--- src/rtl/tally_arbiter.sv ---
// tally_arbiter: 8-bit saturating score driven by auto-repeating buttons (port A) and a
// valid/ready command port (port B), with round-robin arbitration between the two.
module tally_arbiter #(
    parameter int REPEAT_DELAY = 12500000,
    parameter int REPEAT_RATE  = 2500000
) (
    input  logic       i_Clk,
    input  logic       i_Rst_L,
    input  logic       i_Btn_Inc,
    input  logic       i_Btn_Dec,
    input  logic       i_Btn_Clr,
    input  logic       i_Cmd_Valid,
    input  logic [1:0] i_Cmd_Op,
    output logic       o_Cmd_Ready,
    output logic [7:0] o_Score,
    output logic       o_Sat
);
    localparam int CW = $clog2(REPEAT_DELAY > REPEAT_RATE ? REPEAT_DELAY : REPEAT_RATE);
    localparam logic [1:0] OP_NOP = 2'b00, OP_INC = 2'b01, OP_DEC = 2'b10, OP_CLR = 2'b11;
    typedef enum logic [1:0] {IDLE, WAIT, REPEAT} rep_t;

    logic [2:0]    btn, btn_q, btn_p, arm_q, ev;
    logic [1:0]    go, rep;
    rep_t          st_q [2];
    rep_t          st_d [2];
    logic [CW-1:0] cnt_q [2];
    logic [CW-1:0] cnt_d [2];
    logic          pend_a, last_b, grant_a, grant_b, ri, rd, sat_d;
    logic [1:0]    op_a, new_op, op;
    logic [7:0]    score_d;

    assign btn = {i_Btn_Clr, i_Btn_Dec, i_Btn_Inc};
    // A button held through reset stays disarmed until it has been seen released.
    assign ev = btn_q & ~btn_p & arm_q;
    assign go = {ev[1] & ~ev[0] & ~ev[2], ev[0] & ~ev[1] & ~ev[2]};

    always_comb begin
        for (int i = 0; i < 2; i++) begin
            st_d[i]  = st_q[i];
            cnt_d[i] = cnt_q[i] + 1'b1;
            rep[i]   = 1'b0;
            if (!btn_q[i]) begin
                st_d[i]  = IDLE;
                cnt_d[i] = '0;
            end else if (st_q[i] == IDLE) begin
                cnt_d[i] = '0;
                if (go[i]) st_d[i] = WAIT;
            end else if (st_q[i] == WAIT && cnt_q[i] == CW'(REPEAT_DELAY - 1)) begin
                st_d[i]  = REPEAT;
                cnt_d[i] = '0;
                rep[i]   = 1'b1;
            end else if (st_q[i] == REPEAT && cnt_q[i] == CW'(REPEAT_RATE - 1)) begin
                cnt_d[i] = '0;
                rep[i]   = 1'b1;
            end
        end
    end

    assign ri          = ev[0] | rep[0];
    assign rd          = ev[1] | rep[1];
    assign new_op      = ev[2] ? OP_CLR : (ri & rd) ? OP_NOP : ri ? OP_INC : rd ? OP_DEC : OP_NOP;
    assign o_Cmd_Ready = ~(pend_a & last_b);
    assign grant_a     = pend_a & (~i_Cmd_Valid | last_b);
    assign grant_b     = i_Cmd_Valid & o_Cmd_Ready;
    assign op          = grant_a ? op_a : grant_b ? i_Cmd_Op : OP_NOP;
    assign sat_d       = (op == OP_INC && o_Score == 8'hff) || (op == OP_DEC && o_Score == 8'h00);
    assign score_d     = op == OP_CLR ? 8'h00 : sat_d ? o_Score :
                         op == OP_INC ? o_Score + 8'd1 : op == OP_DEC ? o_Score - 8'd1 : o_Score;

    always_ff @(posedge i_Clk or negedge i_Rst_L) begin
        if (!i_Rst_L) begin
            btn_q    <= '0;
            btn_p    <= '0;
            arm_q    <= '0;
            st_q[0]  <= IDLE;
            st_q[1]  <= IDLE;
            cnt_q[0] <= '0;
            cnt_q[1] <= '0;
            pend_a   <= 1'b0;
            op_a     <= OP_NOP;
            last_b   <= 1'b1;
            o_Score  <= 8'h00;
            o_Sat    <= 1'b0;
        end else begin
            btn_q    <= btn;
            btn_p    <= btn_q;
            arm_q    <= arm_q | ~btn;
            st_q[0]  <= st_d[0];
            st_q[1]  <= st_d[1];
            cnt_q[0] <= cnt_d[0];
            cnt_q[1] <= cnt_d[1];
            o_Score  <= score_d;
            o_Sat    <= sat_d;
            last_b   <= grant_a ? 1'b0 : grant_b ? 1'b1 : last_b;
            if (new_op != OP_NOP && (!pend_a || grant_a)) begin
                pend_a <= 1'b1;
                op_a   <= new_op;
            end else if (grant_a) begin
                pend_a <= 1'b0;
            end
        end
    end
endmodule

--- config.mk ---
export PLATFORM = asap7
export DESIGN_NAME = tally_arbiter
export DESIGN_NICKNAME = d
export VERILOG_FILES = /design/src/rtl/tally_arbiter.sv
export SDC_FILE = /design/constraint.sdc
export NUM_CORES = 1
export LEC_CHECK = 0
export BUFFER_PORTS_ARGS = -buffer_cell BUFx2_ASAP7_75t_R
export CORE_ASPECT_RATIO = 1.25
export CORE_MARGIN = 2
export CORE_UTILIZATION = 45
export CORNER = BC
export DETAILED_ROUTE_END_ITERATION = 8
export SYNTH_ARGS = -nofsm -noshare
export SYNTH_HDL_FRONTEND = slang
export SYNTH_SLANG_ARGS = --single-unit
--- constraint.sdc ---
# times in ps, capacitances in fF
create_clock -name i_Clk -period 375 [get_ports i_Clk]
set_input_delay 75 -clock i_Clk [delete_from_list [all_inputs] [get_ports i_Clk]]
set_output_delay 75 -clock i_Clk [all_outputs]
set_load 0.5 [all_outputs]
==> results.md <==
- Min Clock Period, post-route: 320 ps
- M3 WL: 518 um
- Hold Path End: btn_q[2]
- Worst clock skew: 2.77 ps
- Routed wire per std cell: 1.69 um
- Max incr delay on CP: 55 ps
- FMAX: 3120 MHz
- Non-Filler Instances: 572
- CTS resizes: 0
- Dpl cells: 556
- Register area share after synthesis: 49.9%
- Post-synth cell types: 31
- Worst Max-Slew Pin Slew: 157 ps
- Reg2reg start: cnt_q[0]
- Run status: complete, no violations
- R2r endpoint: cnt_q[23]
- Core ar.: 121 sq um
- CP startpoint: cnt_q[0]
- Port Buffers: 17
- CTS tree: done
- Syn avg cell area: 0.147 sq um
- # H-tree levels: 3
- Final Max Slew Viols: 0
- Predominant post-synthesis flop cell: DFFASRHQNx1
- Overall die width: 14.0 um
- Async set or reset register ratio after synthesis: 100%
- CP dominant cell by count: OR5x1
- Vias in the first global route: 3,473
- Static leakage: 28.3 nW
- Nets@finish: 486
- Row Count: 45
- Grt ovf: 0
- Initial core utilization: 46.6%
- Routed wire length: 964 um
- Yosys Warn Count: 1
- Worst Path Arrival: 354 ps
- Worst Hold Launch: i_Btn_Clr
- Final worst setup slack: 54.9 ps
- Dpl hpwl: 705 um
- I/O pin cnt: 18
- Hold depth: 1
- Max VDD drop: 4.19 mV
- Max Cap Violations: 0
- Yosys reg bits: 74
- Tcrit/Tclk final: 85.4%
- Setup bufs post-CTS: 0
- Crit start category: flop
- Most frequent cells in the layout: 74 x DFFASRHQNx1, 74 x TIEHIx1, 47 x AND3x1, 40 x NAND2x1, 38 x INVx1
- Gp weighted congestion: 0.544
- Cells after Synth: 383
- WL M2: 366 um
- Total power draw: 0.674 mW
- Crit Path Category: flop to flop
- Post-synthesis compound-gate area fraction: 11.3%
- FF-to-FF setup slack: 55 ps
- Max clock buf depth: 2
- Hold buffers post-CTS: 0
- Setup crit end kind: flop
- Slowest stage cell, crit path: DFFASRHQNx1
- DRC viols: 0
- Fraction of synthesized cell area in xor and xnor cells: 2.59%
- Die area: 231 sq um
- Top delay family on crit path: simple AND/OR/NAND/NOR gates
- Worst-Skew Late Latency: 47 ps
- Crit path buffers/inverters: 0
- Max FO, Critical Path: 8
- Final setup viols: 0
- DRT iter0 DRCs: 103
- Routed wl M4: 52 um
- Vias per cell: 6.47
- Share of layout cells above drive strength 1: 20.1%
- Min-delay worst type: input port to flop
- RSZ-0062 raised after global routing: no
- N_diodes: 0
- Main combinational cell family by area after synthesis: simple AND/OR/NAND/NOR gates
- DR pass1 iterations: 4
- Simple-gate share of the synthesized area: 31.6%
- Setup WS pre-CTS: 57.9 ps
- CTS clk-pin slew, worst paths: 17 ps
- Syn-to-layout area delta: 15.4%
- Setup TNS: 0 ps
- Final Hold Viols: 0
- Global-route wire length before repair: 1610 um
- Number of routed nets with antenna violations: 0
- Cell Pwr Density: 10,400 nW/um^2
- Via count: 3,703
- Post-Syn Area: 56.3 sq um
- Total CTS buffers: 9
- Clock net sink count: 74
- CTS root buffer: BUFx4
- Global Route Usage Sum: 5.27%
- Adder-Cell Fraction of Synth Area: 0.363%
- Reg2reg path depth: 7
- Cells along the critical path: OR5x1 > OR5x1 > OR4x1 > OR5x1 > OR4x1 > XNOR2x1 > AND2x2
- Largest net degree at the start of global routing: 43
- Die span in y: 16.5 um
- CP required: 409 ps
- Max transition margin: 50.9%
-- cell usage after synthesis (9+ instances only) --
cell | number | area [sq um]
DFFASRHQNx1 | 74 | 28.1
AND3x1 | 47 | 4.11
NAND2x1 | 40 | 3.50
INVx1 | 38 | 1.66
OR2x2 | 22 | 1.92
OR3x1 | 22 | 1.92
AND2x2 | 15 | 1.31
AO21x1 | 15 | 1.31
NOR2x1 | 14 | 1.22
OA21x2 | 12 | 1.22
OAI21x1 | 10 | 1.17
OR4x1 | 9 | 0.919
-- power breakdown --
group | total, mW | switching [mW] | leakage [nW] | internal (mW)
logic | 0.194 | 0.0998 | 18.9 | 0.0944
clock network | 0.235 | 0.106 | 1.70 | 0.130
registers | 0.245 | 0.0302 | 7.74 | 0.214
total | 0.674 | 0.236 | 28.3 | 0.438
-- final cells by class --
| cell class | instances | area (sq um) |
|---|---|---|
| well taps | 90 | 2.62 |
| tie cells | 74 | 3.24 |
| multi-input cells | 261 | 25.8 |
| clock buffers | 14 | 1.87 |
| repair buffers | 19 | 1.47 |
| fillers | 683 | 55.8 |
| clock inverters | 2 | 0.175 |
| inverters | 38 | 1.66 |
| flip-flops and latches | 74 | 28.1 |
-- state kept, by name (all words and copies together), names as in the netlist --
name and count:
btn_q 3, st_q 4, o_Sat 1, op_a 2, arm_q 3, pend_a 1
btn_p 3, cnt_q 48, last_b 1, o_Score 8
-- cell families after synthesis --
kind of cell / count (synthesis)
AOI/OAI and AO/OA: 57
xor gates and xnor gates: 9
adders and majority gates: 1
buffers and inverters: 47
DFF: 74
other: 1
and+or+nand+nor: 194
-- per-layer routing --
layer	part of all wire, %	GRT usage (%)	vias to the layer above
M7	0	0	-
M6	0	0	0
M5	2.7	1.69	0
M4	5.4	1.37	21
M3	54	11.3	152
M2	38	11.2	2094
M1	-	-	1436
-- how the worst max path moves through the flow --
stage,endpoint,slack (ps),depth (start not counted)
2_1_floorplan,o_Score[6],59,9
3_3_place_gp,cnt_q[23],61,7
3_5_place_dp,cnt_q[23],58,7
4_1_cts,cnt_q[23],55,7
5_1_grt,cnt_q[23],44,7
6_report,cnt_q[23],55,7
-- per-stage QoR --
stage	hold slack [ps]	utilization (%)	instance area, sq um
floorplan	33.5	-	59.5
global placement	34.4	52.1	62.9
detailed placement	34.9	52.1	62.9
CTS	25.6	53.8	64.9
global route	22.9	53.8	64.9
finish	26.9	53.8	64.9
(Power assumes the default switching activity.)
